`config.mk`:
```
export PLATFORM = asap7
export DESIGN_NAME = rf_readback_ctrl
export DESIGN_NICKNAME = d
export VERILOG_FILES = /design/src/rtl/rf_readback_ctrl_pkg.sv /design/src/rtl/rf_readback_ctrl_fifo.sv /design/src/rtl/rf_readback_ctrl.sv
export SDC_FILE = /design/constraint.sdc
export NUM_CORES = 1
export LEC_CHECK = 0
export BUFFER_PORTS_ARGS = -buffer_cell BUFx2_ASAP7_75t_R
export CAP_MARGIN = 10
export CORE_MARGIN = 1
export CORE_UTILIZATION = 45
export CORNER = BC
export DETAILED_ROUTE_END_ITERATION = 7
export PLACE_DENSITY = 0.65
export SYNTH_ARGS = -nofsm -noshare
export SYNTH_HDL_FRONTEND = slang
export SYNTH_SLANG_ARGS = --single-unit
```
`constraint.sdc`:
```
# times in ps, capacitances in fF
create_clock -name i_clk -period 290 [get_ports i_clk]
set_input_delay 14.5 -clock i_clk [delete_from_list [all_inputs] [get_ports i_clk]]
set_output_delay 14.5 -clock i_clk [all_outputs]
set_load 5 [all_outputs]
```
`src/rtl/rf_readback_ctrl_pkg.sv`:
```
// Shared definitions for the RF read-back controller: FSM encoding,
// default widths and a small sizing helper.
package rf_readback_ctrl_pkg;

  localparam int DEFAULT_N         = 32;
  localparam int DEFAULT_ADDR_BITS = 32;

  typedef enum logic [1:0] {
    ST_IDLE  = 2'd0,
    ST_RUN   = 2'd1,
    ST_DRAIN = 2'd2,
    ST_DONE  = 2'd3
  } rb_state_t;

  // Width of an occupancy counter that must hold 0..depth inclusive.
  function automatic int cnt_width(input int depth);
    return $clog2(depth) + 1;
  endfunction

endpackage

```
`src/rtl/rf_readback_ctrl_fifo.sv`:
```
// Small first-word-fall-through FIFO used as the output buffer of the
// read-back controller. Head entry is visible on head_data while !empty.
module rf_rb_fifo
  import rf_readback_ctrl_pkg::*;
#(
  parameter int W     = 33,
  parameter int DEPTH = 4
) (
  input  logic                      clk,
  input  logic                      srst,
  input  logic                      push,
  input  logic [W-1:0]              push_data,
  input  logic                      pop,
  output logic [W-1:0]              head_data,
  output logic                      full,
  output logic                      empty,
  output logic [cnt_width(DEPTH)-1:0] count
);

  localparam int AW = $clog2(DEPTH);

  logic [W-1:0] mem_reg [DEPTH];
  logic [AW:0]  wr_ptr_reg;
  logic [AW:0]  rd_ptr_reg;
  logic         do_push;
  logic         do_pop;

  // Pointer difference gives occupancy; the extra MSB separates full from empty.
  always_comb begin
    count     = wr_ptr_reg - rd_ptr_reg;
    full      = (count == (AW + 1)'(DEPTH));
    empty     = (count == '0);
    do_pop    = pop && !empty;
    do_push   = push && (!full || do_pop);
    head_data = mem_reg[rd_ptr_reg[AW-1:0]];
  end

  // Storage array, written at the write pointer; no reset needed for contents.
  always_ff @(posedge clk) begin
    if (do_push) begin
      mem_reg[wr_ptr_reg[AW-1:0]] <= push_data;
    end
  end

  // Read/write pointer advance.
  always_ff @(posedge clk) begin
    if (srst) begin
      wr_ptr_reg <= '0;
      rd_ptr_reg <= '0;
    end else begin
      if (do_push) wr_ptr_reg <= wr_ptr_reg + 1'b1;
      if (do_pop)  rd_ptr_reg <= rd_ptr_reg + 1'b1;
    end
  end

endmodule

```
`src/rtl/rf_readback_ctrl.sv`:
```
// Sweeps a contiguous RF address window through the RF read port and streams
// the returned words out on a valid/ready interface with start/done sequencing.
module rf_readback_ctrl
  import rf_readback_ctrl_pkg::*;
#(
  parameter int N              = DEFAULT_N,
  parameter int RF_Addr_BITNES = DEFAULT_ADDR_BITS,
  parameter int RD_LATENCY     = 1,
  parameter int FIFO_DEPTH     = 4
) (
  input  logic                      i_clk,
  input  logic                      i_reset,
  input  logic                      i_start,
  input  logic [RF_Addr_BITNES-1:0] i_base_addr,
  input  logic [RF_Addr_BITNES-1:0] i_count,
  output logic [RF_Addr_BITNES-1:0] o_rf_addr,
  output logic                      o_rf_re,
  input  logic [N-1:0]              i_rf_data,
  output logic [N-1:0]              o_data,
  output logic                      o_valid,
  input  logic                      i_ready,
  output logic                      o_last,
  output logic                      o_busy,
  output logic                      o_done
);

  localparam int CW = cnt_width(FIFO_DEPTH);

  rb_state_t                 state_reg;
  rb_state_t                 state_next;
  logic [RF_Addr_BITNES-1:0] addr_reg;
  logic [RF_Addr_BITNES-1:0] remaining_reg;
  logic [RD_LATENCY-1:0]     pipe_valid_reg;
  logic [RD_LATENCY-1:0]     pipe_last_reg;
  logic [CW-1:0]             fifo_count;
  logic [CW-1:0]             inflight;
  logic [CW:0]               occupancy;
  logic                      fifo_full;
  logic                      fifo_empty;
  logic                      fifo_push;
  logic                      fifo_pop;
  logic [N:0]                fifo_head;
  logic                      issue;
  logic                      issue_last;
  logic                      last_handshake;

  // Issue only while buffered plus in-flight words leave room, so a returning
  // word always has a FIFO slot and never needs to be blocked.
  always_comb begin
    inflight = '0;
    for (int i = 0; i < RD_LATENCY; i++) begin
      inflight = inflight + CW'(pipe_valid_reg[i]);
    end
    occupancy      = {1'b0, fifo_count} + {1'b0, inflight};
    issue          = (state_reg == ST_RUN) && !fifo_full &&
                     (occupancy < (CW + 1)'(FIFO_DEPTH));
    issue_last     = (remaining_reg == {{(RF_Addr_BITNES-1){1'b0}}, 1'b1});
    fifo_push      = pipe_valid_reg[RD_LATENCY-1];
    fifo_pop       = o_valid && i_ready;
    last_handshake = fifo_pop && o_last;
  end

  // Next-state logic for the sweep sequencer.
  always_comb begin
    state_next = state_reg;
    case (state_reg)
      ST_IDLE:  if (i_start) state_next = (i_count == '0) ? ST_DONE : ST_RUN;
      ST_RUN:   if (issue && issue_last) state_next = ST_DRAIN;
      ST_DRAIN: if (last_handshake) state_next = ST_DONE;
      ST_DONE:  state_next = ST_IDLE;
      default:  state_next = ST_IDLE;
    endcase
  end

  // State register.
  always_ff @(posedge i_clk) begin
    if (i_reset) state_reg <= ST_IDLE;
    else         state_reg <= state_next;
  end

  // Address and remaining-word counters: loaded on an accepted start, stepped per issue.
  always_ff @(posedge i_clk) begin
    if (i_reset) begin
      addr_reg      <= '0;
      remaining_reg <= '0;
    end else if ((state_reg == ST_IDLE) && i_start) begin
      addr_reg      <= i_base_addr;
      remaining_reg <= i_count;
    end else if (issue) begin
      addr_reg      <= addr_reg + 1'b1;
      remaining_reg <= remaining_reg - 1'b1;
    end
  end

  // Read-latency pipe: tracks which cycles carry returning data and the last flag.
  always_ff @(posedge i_clk) begin
    if (i_reset) begin
      pipe_valid_reg <= '0;
      pipe_last_reg  <= '0;
    end else begin
      for (int i = RD_LATENCY - 1; i > 0; i--) begin
        pipe_valid_reg[i] <= pipe_valid_reg[i-1];
        pipe_last_reg[i]  <= pipe_last_reg[i-1];
      end
      pipe_valid_reg[0] <= issue;
      pipe_last_reg[0]  <= issue && issue_last;
    end
  end

  rf_rb_fifo #(
    .W     (N + 1),
    .DEPTH (FIFO_DEPTH)
  ) u_fifo (
    .clk       (i_clk),
    .srst      (i_reset),
    .push      (fifo_push),
    .push_data ({pipe_last_reg[RD_LATENCY-1], i_rf_data}),
    .pop       (fifo_pop),
    .head_data (fifo_head),
    .full      (fifo_full),
    .empty     (fifo_empty),
    .count     (fifo_count)
  );

  // Output decode: stream side comes from the FIFO head, status from the state.
  always_comb begin
    o_rf_re   = issue;
    o_rf_addr = addr_reg;
    o_valid   = !fifo_empty;
    o_data    = fifo_head[N-1:0];
    o_last    = !fifo_empty && fifo_head[N];
    o_busy    = (state_reg == ST_RUN) || (state_reg == ST_DRAIN);
    o_done    = (state_reg == ST_DONE);
  end

endmodule

```
======== Yosys cells after proc, flatten, opt, wreduce, memory -nomap -nowiden ========
Memories as Yosys holds them, arrays and structs flattened. A register that Yosys moved wholly into a read port is not among the register bits.
Cells that the tools add are included.
storage, ports and cells
  input port bits ......................... 100
  flip-flop bits (word level) ............. 74
  memories kept ........................... 1
  output and inout port bits .............. 69
  logic and storage cells ................. 54
  bits in writable memories ............... 132
cells by class
  $add $sub $neg .......................... 6
  reduce and logical (&&, ||, !) cells .... 18
  muxes and demuxes ....................... 13
  equality and inequality tests ........... 8
  magnitude comparators ................... 1
memories
  name            words  bits a word  read ports  clocked after memory_dff  wr ports  RTL line                     source
  u_fifo.mem_reg  4      33           1           1                         1         rf_readback_ctrl_fifo.sv:22  logic [W-1:0] mem_reg [DEPTH];
operators by type and width
  cell                                                    count
  two-way mux 32 bit                                      4
  adder 32 x 1 -> 32 bit (second input constant)          1
  equality test 32 x 1 -> 1 bit (second input constant)   1
  zero test 32 bit                                        1
  subtractor 32 x 1 -> 32 bit (second input constant)     1
  two-way mux 2 bit                                       6
  logical AND 1 bit                                       9
  case mux 2 bit (4 select lines)                         1
  adder 3 x 1 -> 3 bit (second input constant)            2
  adder 3 x 1 -> 4 bit                                    1
  equality test 2 bit (second input constant)             2
  < comparator 4 x 3 -> 1 bit (second input constant)     1
  inequality test 2 bit (second input constant)           2
  equality test 3 bit (second input constant)             1
  zero test 3 bit                                         1
  AND reduction 3 bit                                     1
  subtractor 3 bit                                        1
  equality test 2 x 1 -> 1 bit (second input constant)    1
  zero test 1 bit                                         2
  zero test 2 bit                                         1
  logical OR 1 bit                                        2
  two-way mux 1 bit                                       2
  inequality test 2 x 1 -> 1 bit (second input constant)  1
  nonzero test 2 bit                                      1

======== Logic depth before layout (Yosys ltp) ========
Gate-level depths: netlist of run 1.
  depth after elaboration ................. 9
  depth in mapped cells ................... 12

======== By module ========
Synthesis of run 1 repeated with hierarchy kept, for this count alone.
second synthesis, totals
  cells, all modules ...................... 1273
  area, all modules ....................... 158.091 um^2
modules (own cells, without submodules)
  module            area each (um^2)  cells each  seq. area each (um^2)  instances
  rf_rb_fifo        93.997            734         40.824                 1
  rf_readback_ctrl  64.094            539         19.829                 1

======== Worst setup path after synthesis of run 1 ========
No wires, ideal clock.
  path type ............................... reg2reg
  start point ............................. register u_fifo.wr_ptr_reg[1]
  end point ............................... register u_fifo.wr_ptr_reg[2]
  data required time ...................... 275.0 ps
  stages on the path, launching flop included .. 10
  path buffers ............................ 2
  path slack .............................. 44.0 ps
  setup time .............................. 15.0 ps
  arrival ................................. 231.0 ps
  cell sequence ........................... DFFHQNx1 -> INVx1 -> NAND2x1 -> AND3x1 -> OA31x2 -> AND3x1 -> BUFx2 -> BUFx6f -> XNOR2x2 -> AND2x2
between the ends
  word-level cells in the longest chain between the ends .. 7
RTL lines
  what                      RTL line                                              source
  start: declaration        rf_readback_ctrl_fifo.sv:23                           logic [AW:0] wr_ptr_reg;
  start signal: assignment  rf_readback_ctrl_fifo.sv:51                           if (do_push) wr_ptr_reg <= wr_ptr_reg + 1'b1;
  subtractor 3 bit          rf_readback_ctrl_fifo.sv:30                           count = wr_ptr_reg - rd_ptr_reg;
  zero test 3 bit           rf_readback_ctrl_fifo.sv:32                           empty = (count == '0);
  zero test 1 bit           rf_readback_ctrl_fifo.sv:33, rf_readback_ctrl.sv:129
  logical AND 1 bit         rf_readback_ctrl.sv:59                                fifo_pop = o_valid && i_ready;
  logical AND 1 bit         rf_readback_ctrl_fifo.sv:33                           do_pop = pop && !empty;
  logical OR 1 bit          rf_readback_ctrl_fifo.sv:34                           do_push = push && (!full || do_pop);
  logical AND 1 bit         rf_readback_ctrl_fifo.sv:34
Several ways; a longest one is shown, not always the timed one.
A chain may end at the register's enable or synchronous reset.

======== Worst setup path in the final report of run 1 ========
  start point ............................. register u_fifo.rd_ptr_reg[1]
  end point ............................... output port o_rf_re
between the ends
  word-level cells in the longest chain between the ends .. 5
RTL lines
  what                                                          RTL line                     source
  start: declaration                                            rf_readback_ctrl_fifo.sv:24  logic [AW:0] rd_ptr_reg;
  start signal: assignment                                      rf_readback_ctrl_fifo.sv:52  if (do_pop) rd_ptr_reg <= rd_ptr_reg + 1'b1;
  subtractor 3 bit (*)                                          rf_readback_ctrl_fifo.sv:30
  branches (longest 3 deep; another with adder 3 x 1 -> 4 bit)  -
  logical AND 1 bit (*)                                         rf_readback_ctrl.sv:55       issue = (state_reg == ST_RUN) && !fifo_full &&
  end: declaration                                              rf_readback_ctrl.sv:17       output logic o_rf_re,
Every way passes the cells marked *.

==> metrics, run 1 <==
via count=roughly 13k; drt first-iter violations=255; Setup crit end kind=output pin; crit share post-route=103.4%; Core Area=338.1 sq um; Seq cells post-synth=208; unrepaired setup endpoints after global routing=yes; die span in x=20.48 um; Synth cell types=40; worst r2r dst=o_rf_addr[11]; Max-slew headroom=60.09%; critical path class=flip-flop to output pin; Syn-to-layout area delta=30.66%; Clk network pwr share=18.9%; max reg flops=132; Die H=20.48 um; IO Port Bufs=168; Mapped Cells=1243; post-synth net total=approximately 1.3k; switching share of power=around 34%; Max Freq=3336 MHz; final WL=3.395 mm; Layout Utilization=59.42%; Routed wire per std cell=about 1.8 um; largest net degree at the start of global routing=57; Clock Sinks=208; top cells by area, synth=DFFHQNx1 39%, AO21x1 13%, NOR2x1 10%; WHS=4.382 ps; Hold Path Class=input port to flip-flop; Rows=68; drt drc=0; R2R depth=10; hpwl dp=2.130 mm; Psw=0.001741 W; WL M4=325 um; post-synthesis average cell area=0.1237 sq um; Seq/Total Area, Yosys=about 39%; Critical Path Start Type=flip-flop; Reg power frac=a little under two fifths; Setup Viol. Count Final=1; clk buf depth=3; total track usage=9.496%; vias per inst=6.563; CP arrival=approximately 290 ps; Internal=0.003312 W; Yosys top cell area share=approximately two fifths; Clock H-tree levels=1; Syn. warnings=1; Worst EP required=276 ps; slack of the worst reg-to-reg path=0.03 ps; Min-Delay Path Depth=5; vias in the first global route=11.52k; max layer used=M5; routability cong.=approximately 0.54; ANT cells=0; Fin. Hold Viols=0; Routed Antenna Nets=0; fin nets=roughly 1.9k; DR WL M3=1.634 mm; grt total ovfl=0; clk root buf=BUFx4; wl on M2=1.330 mm; # IOs=169; Worst-Margin Slew=127.7 ps; Syn Std Cell Area=153.8 sq um; minimum clock period=299.7 ps; TritonCTS clock tree=built; RR Startpoint=u_fifo.rd_ptr_reg[1]; failing checks=negative setup slack; PwrDens=around 25000 nW/um^2; cell taking the most area after synthesis=DFFHQNx1; Max-Cap Viols=0; clock latency on the worst-skew pair=about 72 ps; Hold Path End=state_reg[0]; Slew Viols, Final=0; commonest non-fill, non-tap cell in the layout=BUFx2; most frequent cells in the layout=561 x BUFx2, 228 x AO21x1, 205 x DFFHQNx1, 182 x NOR2x1, 116 x INVx1; static leakage=between 100 and 150 nW; global-route wire length before repair=5.338 mm; worst IR drop on VDD=5.757 mV; part of the power in combinational logic=43.8%; layout cell share with drive strength beyond 1=44.09%; setup ws final=-9.737 ps; starting density of the core=a little under half; CP Max Fanout=51; hold path start=i_ready; Die ar.=419.6 sq um; Detailed Routing Iterations Pass 1=4; clock buffer count from CTS=25; Worst-path clk slew=between 10 and 15 ps; outcome=finished with violations; worst clock skew=5.734 ps
[power by group through the flow]
stage	sequential (W)	clock (W)	combinational (W)
floorplan	0.00190	0	0.00169
global placement	0.00192	0	0.00198
detailed placement	0.00192	0	0.00198
CTS	0.00189	0.000965	0.00217
global route	0.00191	0.00100	0.00231
finish	0.00189	0.000955	0.00221
[how the worst max path moves through the flow]
| stage | from | slack (ps) | cells past startpoint | endpoint |
|---|---|---|---|---|
| finish | u_fifo.rd_ptr_reg[1] | -10 | 6 | o_rf_re |
| global route | u_fifo.wr_ptr_reg[1] | -10 | 6 | o_rf_re |
| CTS | flip-flop | 0.1 | 5 | o_last |
| detailed placement | u_fifo.wr_ptr_reg[0] | 18 | 9 | o_rf_addr[18] |
| global placement | u_fifo.wr_ptr_reg[0] | 21 | 9 | o_rf_addr[18] |
| floorplan | u_fifo.wr_ptr_reg[1] | 44 | 9 | u_fifo.wr_ptr_reg[2] |
[layout make-up]
type / count / area, sq um
timing repair buffer: 584 / 43.97
inverter: 119 / 5.336
multi-input combinational: 828 / 80.28
fill: 1743 / 137.2
sequential: 208 / 60.71
tap: 136 / 3.966
clock buffer: 45 / 6.561
clock inverter: 1 / 0.07290
[synthesized netlist by cell type]
| cell type | number |
|---|---|
| AO21x1 | 228 |
| DFFHQNx1 | 208 |
| NOR2x1 | 182 |
| INVx1 | 118 |
| BUFx2 | 64 |
| NAND2x1 | 63 |
| OA211x2 | 51 |
| AND3x1 | 43 |
| OR3x1 | 38 |
| OA21x2 | 37 |
| AOI21x1 | 30 |
| OR2x2 | 19 |
| AND2x2 | 18 |
| OR4x1 | 18 |
| AND4x1 | 16 |
| AO32x1 | 14 |
| BUFx3 | 12 |
| OAI21x1 | 12 |
| AOI211x1 | 8 |
| BUFx6f | 8 |
| XNOR2x2 | 8 |
| AOI22x1 | 7 |
| AND5x1 | 5 |
| AO221x1 | 5 |
| OR5x1 | 5 |
| XOR2x2 | 4 |
| NAND3x1 | 3 |
| NOR2x2 | 3 |
| AO21x2 | 2 |
| BUFx12f | 2 |
| BUFx4f | 2 |
| XNOR2x1 | 2 |
| AND2x4 | 1 |
| AND3x2 | 1 |
| AO22x1 | 1 |
| AO22x2 | 1 |
| INVx5 | 1 |
| OA31x2 | 1 |
| OAI22x1 | 1 |
| XOR2x1 | 1 |
[cell families after synthesis]
logic type,after synthesis,share of synthesized area [%]
simple gates,415,24.43
compound gates,398,26.14
flops,208,39.45
buf+inv,207,8.392
xor+xnor,15,1.593
[routing by layer]
| layer | GRT usage [%] | up-vias |
|---|---|---|
| M1 | - | 5270 |
| M2 | 21.93 | 6619 |
| M3 | 19.64 | 610 |
| M4 | 2.475 | 109 |
| M5 | 2.011 | 0 |
| M6 | 0 | 0 |
| M7 | 0 | - |
[worst max-delay path, stage by stage, from the launching register on]
cell      delay (ps)
DFFHQNx2          51
XNOR2x2           28
OR4x1             31
NAND3x1           14
AO21x2            22
INVx8             15
BUFx12f           27
[repair_timing]
action | CTS | global route
setup buffers | 1 | 1
cloned | 0 | 0
resized for setup | 6 | 5
hold endpoints to repair | 199 | 36
hold buffers | 311 | 74
pin swaps | 0 | 0
endpoints found under the setup margin | 1 | 17
[per-stage QoR]
stage / power [W] / TNS (ps) / setup slack (ps) / cells / area, sq um
6_report: 0.005054 / -9.737 / -9.737 / 1921 / 200.9
5_1_grt: 0.005213 / -10.11 / -10.11 / 1921 / 200.9
4_1_cts: 0.005021 / 0 / 0.1003 / 1846 / 195.2
3_5_place_dp: 0.003901 / 0 / 18.07 / 1488 / 165.7
3_3_place_gp: 0.003895 / 0 / 20.53 / 1488 / 165.7
2_1_floorplan: 0.003586 / 0 / 43.96 / 1243 / 153.8
Note: power is estimated with default switching activity, not from simulation.
==> run 2, diff against run 1 <==
- BUFFER_PORTS_ARGS: -buffer_cell BUFx2_ASAP7_75t_R -> default
- CTS_BUF_LIST: default -> BUFx8_ASAP7_75t_R BUFx16f_ASAP7_75t_R
- DONT_BUFFER_PORTS: default -> 1
- PLACE_DENSITY: 0.65 -> 0.6
==> run 2 against run 1 <==
  * The run now ends clean
  * Critical path depth grew 3
  * Cell area fell by 4.9%
  * Power down 1.9%
==> metrics, run 2 (synthesis gave the netlist of run 1 again) <==
max reg flops=~130; Reg power frac=38.0%; vias per inst=6.791; worst clock skew=approximately 3.6 ps; clock buffer count from CTS=26; RR Startpoint=u_fifo.wr_ptr_reg[1]; Critical Path Start Type=flip-flop; Clk network pwr share=19.3%; Max-slew headroom=51.14%; Detailed Routing Iterations Pass 1=4; hold path start=i_count[1]; routability cong.=0.5306; minimum clock period=~280 ps; CP startpoint=u_fifo.wr_ptr_reg[1]; Clock Sinks=208; WHS=2.463 ps; worst r2r dst=remaining_reg[21]; Rows=68; post-route design area=191.1 sq um; Die H=20.48 um; die span in x=20.48 um; PwrDens=~26000 nW/um^2; clock latency on the worst-skew pair=a little over 60 ps; total power=about 0.005 W; Die ar.=approximately 420 sq um; DR WL M3=1.695 mm; Critical Path End=remaining_reg[21]; wl on M2=around 1.3 mm; ANT cells=0; CP arrival=334 ps; global-route wire length before repair=~5.2 mm; Max-Cap Viols=0; Worst-path clk slew=roughly 12 ps; largest net degree at the start of global routing=between 60 and 70; Place WS=9.531 ps; CP Max Fanout=30; IO Port Bufs=0; Setup crit end kind=flip-flop; Hold Path Class=input port to flip-flop; grt total ovfl=0; Area after DPL=153.5 sq um; Min-Delay Path Depth=5; TritonCTS clock tree=built; drt drc=0; Filler cells=~1.8k; drt first-iter violations=276; multi-input logic area=80.28 sq um; most frequent cells in the layout=419 x BUFx2, 228 x AO21x1, 205 x DFFHQNx1, 182 x NOR2x1, 127 x INVx1; Routed wire per std cell=1.930 um; post-route setup TNS=0 ps; vias in the first global route=10.93k; # IOs=169; Internal=about 0.0032 W; Routed Antenna Nets=0; Worst-Margin Slew=between 150 and 200 ps; static leakage=120.4 nW; starting density of the core=around 45%; R2R depth=9; Core Area=338.1 sq um; fin nets=1736; Psw=between 0.0015 and 0.002 W; Fin. Hold Viols=0; clk buf depth=3; setup ws final=8.887 ps; layout cell share with drive strength beyond 1=39.00%; part of the power in combinational logic=42.7%; commonest non-fill, non-tap cell in the layout=BUFx2; Setup Viol. Count Final=0; final WL=3.454 mm; WL M4=340 um; hpwl dp=2.076 mm; crit share post-route=96.94%; Syn-to-layout area delta=24.28%; unrepaired setup endpoints after global routing=no; worst IR drop on VDD=around 5.3 mV; via count=approximately 12k; switching share of power=35.01%; slack of the worst reg-to-reg path=9 ps; Clock H-tree levels=1; outcome=complete, no violations; Max Freq=3557 MHz; Slew Viols, Final=0; clk root buf=BUFx8; critical path class=flip-flop to flip-flop; total track usage=9.505%; register area=60.71 sq um; Worst EP required=about 340 ps
run 2: worst min path at each step:
stage | slack, ps | to
5_1_grt | 0.3 | o_rf_addr[3]
6_report | 2 | remaining_reg[1]
3_3_place_gp | 12 | o_rf_addr[11]
2_1_floorplan | 17 | remaining_reg[14]
3_5_place_dp | 12 | o_rf_addr[11]
4_1_cts | -38 | o_rf_addr[20]
run 2: final cells by class:
| class | count | area share, % |
|---|---|---|
| timing repair inverter | 1 | 0.04578 |
| tap | 136 | 2.075 |
| multi-input combinational | 828 | 42.01 |
| inverter | 119 | 2.785 |
| clock buffer | 34 | 3.189 |
| timing repair buffer | 452 | 17.83 |
| clock inverter | 12 | 0.2976 |
| sequential | 208 | 31.77 |
run 2: what timing repair did:
action,CTS,global route
setup endpoints to repair,1,5
hold endpoints to repair,202,62
hold buffers,277,142
cloned,1,0
pin swaps,0,0
setup buffers,3,1
resized for setup,5,0
run 2: routing by layer:
layer,share of wire (%),global-route usage [%]
M2,38,20.52
M3,49,20.21
M4,9.8,3.500
M5,3.2,1.815
M6,0,0
M7,0,0
run 2: power groups by stage:
| stage | combinational, W | clock [W] | sequential, W |
|---|---|---|---|
| global route | 0.00221 | 0.00100 | 0.00190 |
| global placement | 0.00176 | 0 | 0.00192 |
| floorplan | 0.00169 | 0 | 0.00190 |
| finish | 0.00212 | 0.000955 | 0.00189 |
| detailed placement | 0.00177 | 0 | 0.00192 |
| CTS | 0.00202 | 0.000964 | 0.00188 |
run 2: through the flow:
| step | cells | utilization (%) |
|---|---|---|
| 2_1_floorplan | 1243 | - |
| 3_3_place_gp | 1321 | 45.39 |
| 3_5_place_dp | 1321 | 45.39 |
| 4_1_cts | 1648 | 53.46 |
| 5_1_grt | 1790 | 56.52 |
| 6_report | 1790 | 56.52 |
run 2: worst max-delay path: stages, from the launching register on:
cell and delay, ps:
DFFHQNx2 49, XOR2x1 24, OR4x1 33, NAND3x1 15, AO21x2 23, BUFx6f 25, NAND2x1 38, AO21x1 29
AOI21x1 9, BUFx2 18
==> run 3, diff against run 2 <==
- RECOVER_POWER: default -> 25
==> run 3 against run 2 <==
  * Maximum frequency is 0.33% lower
  * Clock skew is essentially flat
  * Via count about the same
  * Cell count stayed put
  * Sequential share of layout area is essentially flat
  * Register-to-register slack about the same
  * Largest cell class unchanged
==> metrics, run 3 (synthesis gave the netlist of run 1 again) <==
minimum clock period=282.0 ps; Internal=0.003219 W; Setup crit end kind=flip-flop; worst IR drop on VDD=approximately 5.3 mV; Layout Utilization=56.49%; Top Usage Layer GRT=M2; most frequent cells in the layout=424 x BUFx2, 228 x AO21x1, 205 x DFFHQNx1, 182 x NOR2x1, 127 x INVx1; slack of the worst reg-to-reg path=between 7 and 8 ps; R2R depth=9; Routed wire per std cell=1.931 um; static leakage=120.2 nW; TritonCTS clock tree=built; IO Port Bufs=0; Max-Cap Viols=0; total track usage=9.505%; clock buffer count from CTS=26; Critical Path Start Type=flip-flop; drt first-iter violations=277; Place WS=9.531 ps; M3 usage=20.21%; layout cell share with drive strength beyond 1=about two fifths; fin nets=1736; hold path start=i_count[1]; worst r2r dst=remaining_reg[21]; M2 usage=20.52%; Rows=68; commonest non-fill, non-tap cell in the layout=BUFx2; CP arrival=335 ps; # IOs=~170; Worst EP required=343 ps; M4 Usage GRT=3.500%; Slew Viols, Final=0; Psw=approximately 0.0017 W; ANT cells=0; Worst-Margin Slew=160.9 ps; clk buf depth=3; global-route wire length before repair=roughly 5.2 mm; via count=12.16k; Reg power frac=38.1%; Max Freq=about 3500 MHz; drt drc=0; Detailed Routing Iterations Pass 1=4; Setup Viol. Count Final=0; Routed Antenna Nets=0; die span in x=around 20 um; vias in the first global route=10.93k; clock latency on the worst-skew pair=between 60 and 70 ps; crit share post-route=a little over nine tenths; starting density of the core=between 40% and 50%; post-route setup TNS=0 ps; Clock H-tree levels=1; switching share of power=between 30% and 40%; setup ws final=just under 8 ps; Hold Path Class=input port to flip-flop; critical path class=flip-flop to flip-flop; CP Max Fanout=30; Worst-path clk slew=12 ps; RR Startpoint=u_fifo.wr_ptr_reg[1]; max reg flops=132; Core Area=338.1 sq um; Clock Sinks=208; Die ar.=419.6 sq um; Max-slew headroom=49.71%; Min-Delay Path Depth=5; grt total ovfl=0; Clk network pwr share=about a fifth; vias per inst=6.792; clk root buf=BUFx8; final WL=approximately 3.5 mm; hpwl dp=2.076 mm; Die H=20.48 um; worst clock skew=3.580 ps; Fin. Hold Viols=0; outcome=complete, no violations; unrepaired setup endpoints after global routing=no; Syn-to-layout area delta=24.22%; routability cong.=0.5306; part of the power in combinational logic=42.7%; Hold Path End=remaining_reg[1]; PwrDens=25940 nW/um^2; largest net degree at the start of global routing=69
run 3: how the worst max path moves through the flow:
| stage | startpoint | end | slack, ps |
|---|---|---|---|
| global placement | u_fifo.rd_ptr_reg[1] | o_rf_addr[7] | 10 |
| floorplan | u_fifo.wr_ptr_reg[1] | u_fifo.wr_ptr_reg[2] | 44 |
| finish | u_fifo.wr_ptr_reg[1] | remaining_reg[21] | 8 |
| global route | u_fifo.wr_ptr_reg[1] | remaining_reg[29] | 0.7 |
| CTS | u_fifo.wr_ptr_reg[1] | o_rf_re | 3 |
| detailed placement | u_fifo.rd_ptr_reg[1] | o_rf_addr[4] | 10 |
run 3: critical path, cell delays in order (launching register included):
cell      delay [ps]
DFFHQNx2          49
XOR2x1            24
OR4x1             33
NAND3x1           15
AO21x2            23
BUFx6f            24
NAND2x1           39
AO21x1            29
AOI21x1            9
BUFx2             18
run 3: power by group through the flow:
| stage | Combinational [W] | Clock (W) | Sequential (W) |
|---|---|---|---|
| floorplan | 0.00169 | 0 | 0.00190 |
| global placement | 0.00176 | 0 | 0.00192 |
| detailed placement | 0.00177 | 0 | 0.00192 |
| CTS | 0.00202 | 0.000964 | 0.00188 |
| global route | 0.00221 | 0.00100 | 0.00190 |
| finish | 0.00211 | 0.000955 | 0.00189 |
run 3: layout make-up:
class | instances | area [sq um]
Fill cell | 1808 | 147.1
Multi-Input combinational cell | 828 | 80.25
Sequential cell | 208 | 60.71
Timing Repair Buffer | 452 | 34.00
Clock buffer | 34 | 6.094
Inverter | 119 | 5.322
Tap cell | 136 | 3.966
Clock inverter | 12 | 0.5686
Timing Repair inverter | 1 | 0.08748
run 3: layer usage:
layer | routed length (um) | vias to the layer above
M2 | 1309 | 6376
M4 | 340 | 126
M6 | 0 | 0
M1 | - | 5009
M3 | 1696 | 647
M7 | 0 | -
M5 | 109 | 0
run 3: stage by stage:
step,area (sq um),power [W],hold WS (ps),instances
finish,191.0,0.004955,2.468,1790
floorplan,153.8,0.003586,17.41,1243
global placement,153.5,0.003680,12.15,1321
CTS,180.7,0.004870,-37.74,1648
global route,191.0,0.005114,0.2948,1790
detailed placement,153.5,0.003687,12.23,1321
run 3: repair_timing:
item	CTS	global route
cloned	1	0
pin swaps	0	0
setup endpoints to repair	1	5
hold buffers	277	142
endpoints found under the hold margin	202	62
setup buffers	3	1
resized for setup	5	0
